**config.mk**
```make
export PLATFORM = ihp-sg13g2
export DESIGN_NAME = agu_nd
export DESIGN_NICKNAME = d
export VERILOG_FILES = /design/src/rtl/agu_pkg.sv /design/src/rtl/agu_dimsel.sv /design/src/rtl/agu_nd.sv
export SDC_FILE = /design/constraint.sdc
export NUM_CORES = 1
export LEC_CHECK = 0
export ABC_AREA = 1
export BUFFER_PORTS_ARGS = -buffer_cell sg13g2_buf_4
export CORE_MARGIN = 24
export CORE_UTILIZATION = 25
export DETAILED_ROUTE_END_ITERATION = 12
export PLACE_DENSITY = 0.53
export SLEW_MARGIN = 20
export SYNTH_ARGS = -nofsm -noshare
export SYNTH_HDL_FRONTEND = slang
export SYNTH_HIERARCHICAL = 1
export SYNTH_SLANG_ARGS = --single-unit
```
**constraint.sdc**
```tcl
create_clock -name clk -period 8 [get_ports clk]
set_clock_uncertainty 0.15 [all_clocks]
set_input_delay 0.8 -clock clk [delete_from_list [all_inputs] [get_ports clk]]
set_output_delay 0.8 -clock clk [all_outputs]
set_load 0.01 [all_outputs]
```
**src/rtl/agu_pkg.sv**
```systemverilog
// Shared types and helpers for the N-dimensional address generation unit.
// Holds the controller state encoding, default sizing and slice extraction for flattened vectors.
package agu_pkg;

    typedef enum logic {
        ST_IDLE = 1'b0,
        ST_RUN  = 1'b1
    } agu_state_e;

    localparam int unsigned AGU_BWADDR   = 21;
    localparam int unsigned AGU_BWLENGTH = 8;
    localparam int unsigned AGU_NDIM     = 5;

    localparam int unsigned SLICE_MAX_W = 32;
    localparam int unsigned VEC_MAX_W   = 512;

    // Returns slice k (each w bits wide) of a flattened vector, right-aligned;
    // the caller narrows the result to its own field width.
    function automatic logic [SLICE_MAX_W-1:0] agu_slice(
        input logic [VEC_MAX_W-1:0] vec,
        input int unsigned          k,
        input int unsigned          w
    );
        logic [VEC_MAX_W-1:0] shifted;
        shifted = vec >> (k * w);
        return shifted[SLICE_MAX_W-1:0];
    endfunction

endpackage

```
**src/rtl/agu_dimsel.sv**
```systemverilog
// Trailing-zero-run encoder: counts how many consecutive counters, starting at i_0,
// are already zero. That count selects the dimension that steps on the next beat.
module agu_dimsel
    import agu_pkg::*;
#(
    parameter int NDIM = AGU_NDIM,
    parameter int KW   = $clog2(NDIM)
) (
    input  logic [NDIM-2:0] zero_i,
    output logic [KW-1:0]   k_o
);

    logic run;

    always_comb begin
        k_o = '0;
        run = 1'b1;
        for (int i = 0; i < NDIM - 1; i++) begin
            if (run && zero_i[i]) begin
                k_o = KW'(i + 1);
            end else begin
                run = 1'b0;
            end
        end
    end

endmodule

```
**src/rtl/agu_nd.sv**
```systemverilog
// N-dimensional nested-loop address generator with ready/valid output and optional
// endless repeat; inner dimension 0 steps fastest, each dimension adds its own jump.
module agu_nd
    import agu_pkg::*;
#(
    parameter int BWADDR   = AGU_BWADDR,
    parameter int BWLENGTH = AGU_BWLENGTH,
    parameter int NDIM     = AGU_NDIM
) (
    input  logic                         clk,
    input  logic                         rst_n,
    input  logic                         start,
    input  logic                         repeat_en,
    input  logic                         abort,
    input  logic [BWADDR-1:0]            base,
    input  logic [(NDIM-1)*BWLENGTH-1:0] l,
    input  logic [NDIM*BWADDR-1:0]       j,
    output logic [BWADDR-1:0]            addr,
    output logic                         addr_valid,
    input  logic                         addr_ready,
    output logic                         addr_last,
    output logic [NDIM-2:0]              z,
    output logic                         busy,
    output logic                         done
);

    localparam int NCNT = NDIM - 1;
    localparam int KW   = $clog2(NDIM);

    logic [BWLENGTH-1:0] l_in [NCNT];
    logic [BWADDR-1:0]   j_in [NDIM];

    for (genvar g = 0; g < NCNT; g++) begin : g_lslice
        assign l_in[g] = BWLENGTH'(agu_slice(VEC_MAX_W'(l), g, BWLENGTH));
    end
    for (genvar g = 0; g < NDIM; g++) begin : g_jslice
        assign j_in[g] = BWADDR'(agu_slice(VEC_MAX_W'(j), g, BWADDR));
    end

    agu_state_e          state_q, state_d;
    logic [BWADDR-1:0]   addr_q, addr_d;
    logic [BWLENGTH-1:0] cnt_q [NCNT];
    logic [BWLENGTH-1:0] cnt_d [NCNT];
    logic [BWLENGTH-1:0] l_q [NCNT];
    logic [BWLENGTH-1:0] l_d [NCNT];
    logic [BWADDR-1:0]   j_q [NDIM];
    logic [BWADDR-1:0]   j_d [NDIM];
    logic                rep_q, rep_d;
    logic                done_q, done_d;

    logic [NCNT-1:0]     zf;
    logic [KW-1:0]       ksel;
    logic                last;

    for (genvar g = 0; g < NCNT; g++) begin : g_zf
        assign zf[g] = (cnt_q[g] == '0);
    end
    assign last = &zf;

    agu_dimsel #(
        .NDIM (NDIM),
        .KW   (KW)
    ) u_dimsel (
        .zero_i (zf),
        .k_o    (ksel)
    );

    // When all counters are zero ksel == NDIM-1, so the same update reloads every
    // counter and applies the outermost jump: exactly the repeat restart.
    always_comb begin
        state_d = state_q;
        addr_d  = addr_q;
        cnt_d   = cnt_q;
        l_d     = l_q;
        j_d     = j_q;
        rep_d   = rep_q;
        done_d  = 1'b0;
        case (state_q)
            ST_IDLE: begin
                if (start && !abort) begin
                    state_d = ST_RUN;
                    l_d     = l_in;
                    j_d     = j_in;
                    rep_d   = repeat_en;
                    cnt_d   = l_in;
                    addr_d  = base;
                end
            end
            ST_RUN: begin
                if (abort) begin
                    state_d = ST_IDLE;
                    done_d  = 1'b1;
                end else if (addr_ready) begin
                    addr_d = addr_q + j_q[ksel];
                    for (int m = 0; m < NCNT; m++) begin
                        if (KW'(m) < ksel) begin
                            cnt_d[m] = l_q[m];
                        end else if (KW'(m) == ksel) begin
                            cnt_d[m] = cnt_q[m] - BWLENGTH'(1);
                        end
                    end
                    if (last && !rep_q) begin
                        state_d = ST_IDLE;
                        done_d  = 1'b1;
                    end
                end
            end
            default: state_d = ST_IDLE;
        endcase
    end

    always_ff @(posedge clk or negedge rst_n) begin
        if (!rst_n) begin
            state_q <= ST_IDLE;
            addr_q  <= '0;
            rep_q   <= 1'b0;
            done_q  <= 1'b0;
            for (int m = 0; m < NCNT; m++) begin
                cnt_q[m] <= '0;
                l_q[m]   <= '0;
            end
            for (int m = 0; m < NDIM; m++) begin
                j_q[m] <= '0;
            end
        end else begin
            state_q <= state_d;
            addr_q  <= addr_d;
            rep_q   <= rep_d;
            done_q  <= done_d;
            cnt_q   <= cnt_d;
            l_q     <= l_d;
            j_q     <= j_d;
        end
    end

    assign busy       = (state_q == ST_RUN);
    assign addr_valid = busy;
    assign addr       = addr_q;
    assign addr_last  = busy & last;
    assign z          = busy ? zf : '0;
    assign done       = done_q;

endmodule

```
==> reports/qor.yml, run 1 <==
status: "finished with violations"
violations: "max-fanout violations"
cp.required_ps: 8090
fmax_ghz: 0.240
cap_viol_max_count: 0
clock-sinks: 193
wl_metal2_um: 24000
synthCells: 1060
drt_pass1_iterations: 4
viasPerCell: 6.17
critPathMostFrequentCell: "nand2_2"
drv_fanout: 1
clk_path_buf_depth: 3
synth-seq-cells: 193
post_drt_wl_per_cell_um: 34.9
reg2reg_depth: 42
grt_max_degree: 17
p_int_mw: 2.84
syn_area_per_cell_um2: 17.2
switching_power_mw: 0.895
antenna_cells: 0
areaGrowthSynthToFinish_pct: 24.8
io_pins: 193
finalHoldViolCount: 0
r2r_slack_ps: 3840
metal4_length_um: 711
slowest_delay_ps: 260
seq_area_frac_synth_pct: 51.9
hp-class: "register to register"
p_seq_share_pct: 52.0
wl_metal3_um: 22300
netlist.area_leader.share_pct: 51.9
cts_setup_buffers: 0
p_comb_share_pct: 23.6
synth_ff_type: "dfrbpq_1"
worstHoldPathCells: 2
dieHeight_um: 318
clkPwrFrac_pct: 24.4
coreArea_um2: 71400
cts-resized-gates: 0
synth_nets: 1224
grt_setup_unrepaired: "no"
antenna_found_initial: 0
dp_hpwl_um: 37800
ant_nets: 0
synth_top_area_cell: "dfrbpq_1"
dieArea_um2: 101000
critPathCaptureType: "register"
clock-root-buffer: "buf_8"
finalNetCount: 1513
hold_buffers: 0
layout-drive-gt1-share_pct: 20.6
timing.final.ws_setup_ps: 3840
vdd_drop_max_mv: 2.40
drt-initial-drc-count: 328
tightest_slew_ps: 332
tritoncts: "done"
gp_congestion: 0.541
drv_slew: 0
die_w_um: 318
port_buffers: 192
powerDensity_nw_per_um2: 164
vias: 8313
p_leak_nw: 3190
numCtsBuffers: 49
fin_tns_setup_ps: 0
crit_fanout: 8
grt-ovfl-total: 0
nWellTaps: 0
fin_crit_ps: 4160
switching_share_pct: 24.0
dp_slack_ps: 3830
mostFrequentLayoutCell: "dfrbpq_1"
dp.cells: 1298
fp-row-count: 70
final_cell_mix: "193 x dfrbpq_1, 192 x buf_4, 118 x mux2_1"
clk_latency_ps: 380
yosysWarnings: 4
start_util_pct: 25.5
synth_area_leaders: "dfrbpq_1 52%, mux2_1 12%, a21oi_1 4.5%"
cpMaxStageDelayCell: "nor2_2"
routed_wl_um: 47000
grt_pass1_wl_um: 68800
drcViolationCount: 0
min_period_over_period_pct: 52.0
setup_viol: 0
fin_cells: 1348
hold_end: "l_q[25]"
hp-start: "l_q[25]"
synth_cell_types: 32
syn-cell-area_um2: 18200
crit_arrival_ps: 4260
critPathLaunchType: "register"
slew_headroom_pct: 86.8
grt_pass1_vias: 9036
track_usage_pct: 6.05
htree_levels: 5
clkTransAtPathRegs_ps: 30
critPathKind: "register to register"
r2r-start: "cnt_q[16]"
r2r-end: "addr[18]"
## flip-flops by register name, indices dropped and copies added (netlist names)
register / flops
rep_q: 1
addr_valid: 1
cnt_q: 32
addr: 21
l_q: 32
done: 1
j_q: 105
## critical path: cells and delay by family (launching register included)
family          cells  cell delay, ps
simple gates       32            2540
buf+inv             5             530
compound gates      4             500
flops               1             200
xor+xnor            1             100
## worst max path at each step
| stage | start | endpoint | slack [ps] | depth (start not counted) |
|---|---|---|---|---|
| global placement | cnt_q[24] | addr[19] | 3920 | 41 |
| CTS | cnt_q[16] | addr[18] | 3800 | 42 |
| floorplan | cnt_q[24] | addr[19] | 4690 | 48 |
| global route | cnt_q[0] | addr[20] | 3410 | 37 |
| detailed placement | cnt_q[16] | addr[20] | 3830 | 43 |
| finish | cnt_q[16] | addr[18] | 3840 | 42 |
## layer usage
layer	global-route usage, %	share of wire, %	up-vias
Metal1	-	-	4344
Metal2	14.0	51	3875
Metal3	10.4	47	94
Metal4	0.0707	1.5	0
Metal5	0	0	-
## area by class of cell
class                      instances  area, µm²
fill                            4678      48600
sequential                       193       9450
multi-input combinational        698       7610
timing repair buffer             299       3560
clock buffer                      49       1500
inverter                         108        602
clock inverter                     1       5.44
## power groups by stage
stage	clock network, mW	registers [mW]	logic (mW)
final	0.914	1.94	0.880
after global routing	0.963	1.97	0.985
after CTS	0.925	1.95	0.889
after detailed placement	0	1.96	0.882
after global placement	0	1.96	0.879
after floorplan	0	1.91	0.616
## cell usage after synthesis, types with 20 or more instances
cell	n
nand2b_1	20
a221oi_1	23
o21ai_1	76
a21oi_1	91
inv_1	104
buf_1	51
dfrbpq_1	193
nor2_1	82
nand2_1	93
a22oi_1	43
mux2_1	118
xnor2_1	22
a21o_1	24
nand2_2	25
nand3_1	47
## cell families after synthesis
kind of cell | count (synthesis) | synth area share [%]
compound gates | 258 | 14.5
xor+xnor | 28 | 2.23
mux | 118 | 11.8
buf+inv | 169 | 6.33
simple gates | 294 | 13.3
flops | 193 | 51.9
## stage by stage
stage / hold slack, ps / power [mW] / instance area [µm²] / util (%)
after floorplan: 116 / 2.52 / 18200 / -
after global placement: 129 / 2.83 / 21200 / 29.7
after detailed placement: 131 / 2.84 / 21200 / 29.7
after CTS: 141 / 3.76 / 22700 / 31.9
after global routing: 158 / 3.92 / 22700 / 31.9
final: 142 / 3.74 / 22700 / 31.9
(Power assumes the default switching activity.)
==> inputs of run 2 (changes only) <==
clock period = 4.1 ns   (was 8 ns; I/O delays follow)
==> run 2 against run 1 <==
The run still ends with max-fanout violations unresolved. Combinational power rose by 97%. First-iteration DRC count fell by 15%. Total power rose by 95%. Flip-flop and latch count did not move. Worst setup slack got worse by 3400 ps. Critical path type unchanged.
==> reports/qor.yml, run 2 (synthesis gave the netlist of run 1 again) <==
post_drt_wl_per_cell_um: 34.8
hp-class: "primary input to register"
start_util_pct: 25.5
p_leak_nw: 3190
cpMaxStageDelayCell: "a221oi_1"
grt_max_degree: 17
track_usage_pct: 6.11
crit_fanout: 8
stdcell_area_um2: 22900
clk_path_buf_depth: 3
dp_slack_ps: 209
tightest_slew_ps: 343
fin_tns_setup_ps: 0
grt-ovfl-total: 0
die_w_um: 318
setup_viol: 0
vias: 8347
slowest_delay_ps: 230
regMostFlops: "j_q"
min_period_over_period_pct: 89.3
dieArea_um2: 101000
finalNetCount: 1529
numCtsBuffers: 49
drcViolationCount: 0
wl_metal2_um: 24400
fin_util_pct: 32.1
routed_wl_um: 47500
metal4_length_um: 513
hold_buffers: 0
clk_latency_ps: 380
dp_hpwl_um: 38700
seq_area_um2: 9450
vdd_drop_max_mv: 8.32
drv_fanout: 1
antenna_cells: 0
wl_metal3_um: 22600
clock-root-buffer: "buf_8"
clkTransAtPathRegs_ps: 30
final_cell_mix: "193 x dfrbpq_1, 193 x buf_4, 118 x mux2_1"
timing.final.ws_setup_ps: 440
status: "finished with violations"
crit_arrival_ps: 3770
slew_headroom_pct: 86.3
areaGrowthSynthToFinish_pct: 25.8
critPathLaunchType: "register"
grt_pass1_wl_um: 69300
critPathCaptureType: "register"
finalHoldViolCount: 0
drt_pass1_iterations: 4
cp.required_ps: 4210
grt_setup_unrepaired: "no"
dpl_cell_area_um2: 21300
port_buffers: 192
fin_crit_ps: 3660
powerDensity_nw_per_um2: 318
reg_top3: "j_q: 105 flops, cnt_q: 32 flops, l_q: 32 flops"
ant_nets: 0
nWellTaps: 0
clock-sinks: 193
dieHeight_um: 318
io_pins: 193
fp-row-count: 70
antenna_found_initial: 0
viasPerCell: 6.12
critPathKind: "register to register"
grt_pass1_vias: 9062
drv_slew: 0
cap_viol_max_count: 0
drt-initial-drc-count: 278
multiInputGateArea_um2: 7640
htree_levels: 5
gp_congestion: 0.541
tritoncts: "done"
largest_register_ffs: 105
fmax_ghz: 0.273
critPathMostFrequentCell: "nand2_2"
layout-drive-gt1-share_pct: 21.8
n_fill_cell: 4669
violations: "max-fanout violations"
coreArea_um2: 71400
==> run 2: cell types whose count changed in the layout (fill, tap and decap cells not counted), sizes merged <==
cell	previous run	this run
buf	348	364
==> run 2: final cells by class <==
class                      count  share of cell area (%)
multi-input combinational    698                    33.3
sequential                   193                    41.2
clock inverter                 1                  0.0237
inverter                     108                    2.64
timing repair buffer         315                    16.2
clock buffer                  49                    6.56
==> run 2: path summary, 6_finish.rpt <==
check                          from       end  slack [ps]  cells past startpoint
hold reg to reg             l_q[30]   l_q[30]         140                      2
hold / removal                j[71]   j_q[29]          60                      3
min in group asynchronous     rst_n   l_q[17]         110                      1
max in group asynchronous     rst_n   j_q[94]        2720                      5
setup reg to reg           cnt_q[0]  addr[19]         440                     40
setup / recovery           cnt_q[0]  addr[19]         440                     40
==> run 2: metal layers <==
| metal | vias up | share of wire (%) | GRT usage [%] |
|---|---|---|---|
| Metal1 | 4377 | - | - |
| Metal2 | 3896 | 51 | 14.1 |
| Metal3 | 74 | 48 | 10.6 |
| Metal4 | 0 | 1.1 | 0 |
| Metal5 | - | 0 | 0 |
==> run 2: stage by stage <==
step	cells	hold WS (ps)	total power, mW
after global routing	1364	8.90	7.68
final	1364	57.3	7.30
after floorplan	1060	116	4.92
after global placement	1304	127	5.53
after detailed placement	1304	131	5.54
after CTS	1354	14.9	7.34
==> run 2: power by group <==
| part | switching [mW] | internal (mW) | total [mW] |
|---|---|---|---|
| registers | 0.303 | 3.49 | 3.80 |
| logic | 0.841 | 0.888 | 1.73 |
| clock network | 0.611 | 1.16 | 1.77 |
==> run 2: critical path: cells and delay by family (launching register included) <==
kind | cells | cell delay (ps)
simple gates | 31 | 2160
buf+inv | 7 | 670
compound gates | 2 | 360
flops | 1 | 180
==> run 2: what timing repair did <==
| action | CTS | global route |
|---|---|---|
| endpoints found under the setup margin | 0 | 8 |
| hold endpoints to repair | 0 | 0 |
| setup buffers | 0 | 10 |
| gates resized for setup | 0 | 18 |
==> inputs of run 3 (changes only) <==
==> constraint.sdc (replaced) <==
create_clock -name clk -period 4.1 [get_ports clk]
set_clock_uncertainty 0.15 [all_clocks]
set_input_delay 0.82 -clock clk [delete_from_list [all_inputs] [get_ports clk]]
set_output_delay 0.82 -clock clk [all_outputs]
set_load 0.01 [all_outputs]
==> run 3 against run 2 <==
The run still ends with max-fanout violations unresolved. Combinational power hardly changed. First-iteration DRC count is 11% higher. Core utilization increased by 0.058 points. Fmax fell by 1.2%. Sequential share of layout area fell by 0.075 points. Worst hold slack gained 80 ps. Flip-flop and latch count stayed put. Wire length is 1.6% lower. Via count up 0.72%. Die area is the same.
==> reports/qor.yml, run 3 (synthesis gave the netlist of run 1 again) <==
clkPwrFrac_pct: 24.4
dieArea_um2: 101000
powerDensity_nw_per_um2: 318
ant_nets: 0
crit_fanout: 8
finalHoldViolCount: 0
switching_share_pct: 24.1
port_buffers: 192
setup_viol: 0
fin_tns_setup_ps: 0
cap_viol_max_count: 0
fin_cells: 1367
critPathKind: "register to register"
finalNetCount: 1532
wl_metal3_um: 21900
vdd_drop_max_mv: 3.52
grt-ovfl-total: 0
wl_metal2_um: 24400
critPathCaptureType: "register"
grt_pass1_vias: 9126
switching_power_mw: 1.76
status: "finished with violations"
routed_wl_um: 46800
nWellTaps: 0
hp-class: "register to register"
p_int_mw: 5.54
min_period_over_period_pct: 90.3
slowest_delay_ps: 230
violations: "max-fanout violations"
clk_latency_ps: 390
htree_levels: 5
slew_headroom_pct: 87.5
fmax_ghz: 0.270
antenna_found_initial: 0
dp.cells: 1305
critPathLaunchType: "register"
dp_slack_ps: 152
clk_path_buf_depth: 3
regMostFlops: "j_q"
dieHeight_um: 318
reg2reg_depth: 40
viasPerCell: 6.15
gp_congestion: 0.539
post_drt_wl_per_cell_um: 34.2
coreArea_um2: 71400
track_usage_pct: 6.00
cpMaxStageDelayCell: "dfrbpq_1"
critPathMostFrequentCell: "nand2_2"
grt_setup_unrepaired: "no"
metal4_length_um: 414
clock-sinks: 193
tightest_slew_ps: 314
clock-root-buffer: "buf_8"
final_cell_mix: "193 x dfrbpq_1, 193 x buf_4, 118 x mux2_1"
areaGrowthSynthToFinish_pct: 26.1
vias: 8407
start_util_pct: 25.5
fin_crit_ps: 3700
antenna_cells: 0
fp-row-count: 70
crit_arrival_ps: 3820
drt-initial-drc-count: 308
reg_top3: "j_q: 105 flops, cnt_q: 32 flops, l_q: 32 flops"
worstHoldPathCells: 2
drv_fanout: 1
die_w_um: 318
dp_hpwl_um: 37900
cp.required_ps: 4220
grt_pass1_wl_um: 68700
numCtsBuffers: 49
p_comb_share_pct: 23.7
largest_register_ffs: 105
p_seq_share_pct: 51.9
drt_pass1_iterations: 4
p_leak_nw: 3180
grt_max_degree: 17
fin_util_pct: 32.2
clkTransAtPathRegs_ps: 30
io_pins: 193
drv_slew: 0
hold_buffers: 0
drcViolationCount: 0
tritoncts: "done"
layout-drive-gt1-share_pct: 21.7
timing.final.ws_setup_ps: 396
power.total_mw: 7.31
[run 3: cell count changes in the layout (fill, tap and decap cells not counted)]
| cell | previous run | this run |
|---|---|---|
| buf_8 | 33 | 35 |
| nor2_1 | 77 | 78 |
| nor2_2 | 9 | 8 |
| a21oi_1 | 89 | 90 |
| buf_2 | 11 | 9 |
| a21oi_2 | 3 | 2 |
| buf_1 | 111 | 114 |
[run 3: final cells by class]
| class | instances | area (µm²) |
|---|---|---|
| inverter | 108 | 606 |
| sequential | 193 | 9450 |
| clock buffer | 49 | 1500 |
| multi-input combinational | 698 | 7640 |
| clock inverter | 1 | 5.44 |
| timing repair buffer | 318 | 3760 |
| fill | 4651 | 48400 |
[run 3: stage by stage]
step                area, µm²  hold WS [ps]
floorplan               18200           116
global placement        21300           127
detailed placement      21300           129
CTS                     22800           139
global route            23000           156
finish                  23000           137
[run 3: worst paths after layout]
kind | from | to | slack, ps
max in group asynchronous | rst_n | j_q[25] | 2210
worst min register to register | j_q[31] | j_q[31] | 140
min in group asynchronous | rst_n | cnt_q[12] | 520
worst max register to register | cnt_q[24] | addr[19] | 400
worst max-delay path | cnt_q[24] | addr[19] | 400
worst min-delay path | j_q[31] | j_q[31] | 140
[run 3: power by group through the flow]
stage               sequential [mW]  combinational, mW  clock, mW
global route                   3.86               1.93       1.88
CTS                            3.80               1.74       1.80
global placement               3.81               1.71          0
finish                         3.79               1.73       1.78
floorplan                      3.72               1.20          0
detailed placement             3.82               1.72          0
[run 3: critical path, delay by kind of cell, from the launching register on]
| kind | cells | cell delay (ps) |
|---|---|---|
| AOI/OAI and AO/OA | 3 | 400 |
| buffers and inverters | 9 | 930 |
| DFF | 1 | 230 |
| and+or+nand+nor | 28 | 1880 |
[run 3: per-layer routing]
metal   track usage [%]  up-vias  share of wire [%]
Metal3             10.3       87                 47
Metal2             14.1     3935                 52
Metal4                0        0               0.89
Metal1                -     4385                  -
Metal5                0        -                  0
[run 3: repair_timing]
| item | CTS | global route |
|---|---|---|
| setup buffers | 0 | 12 |
| setup endpoints to repair | 0 | 7 |
| gates resized for setup | 0 | 14 |
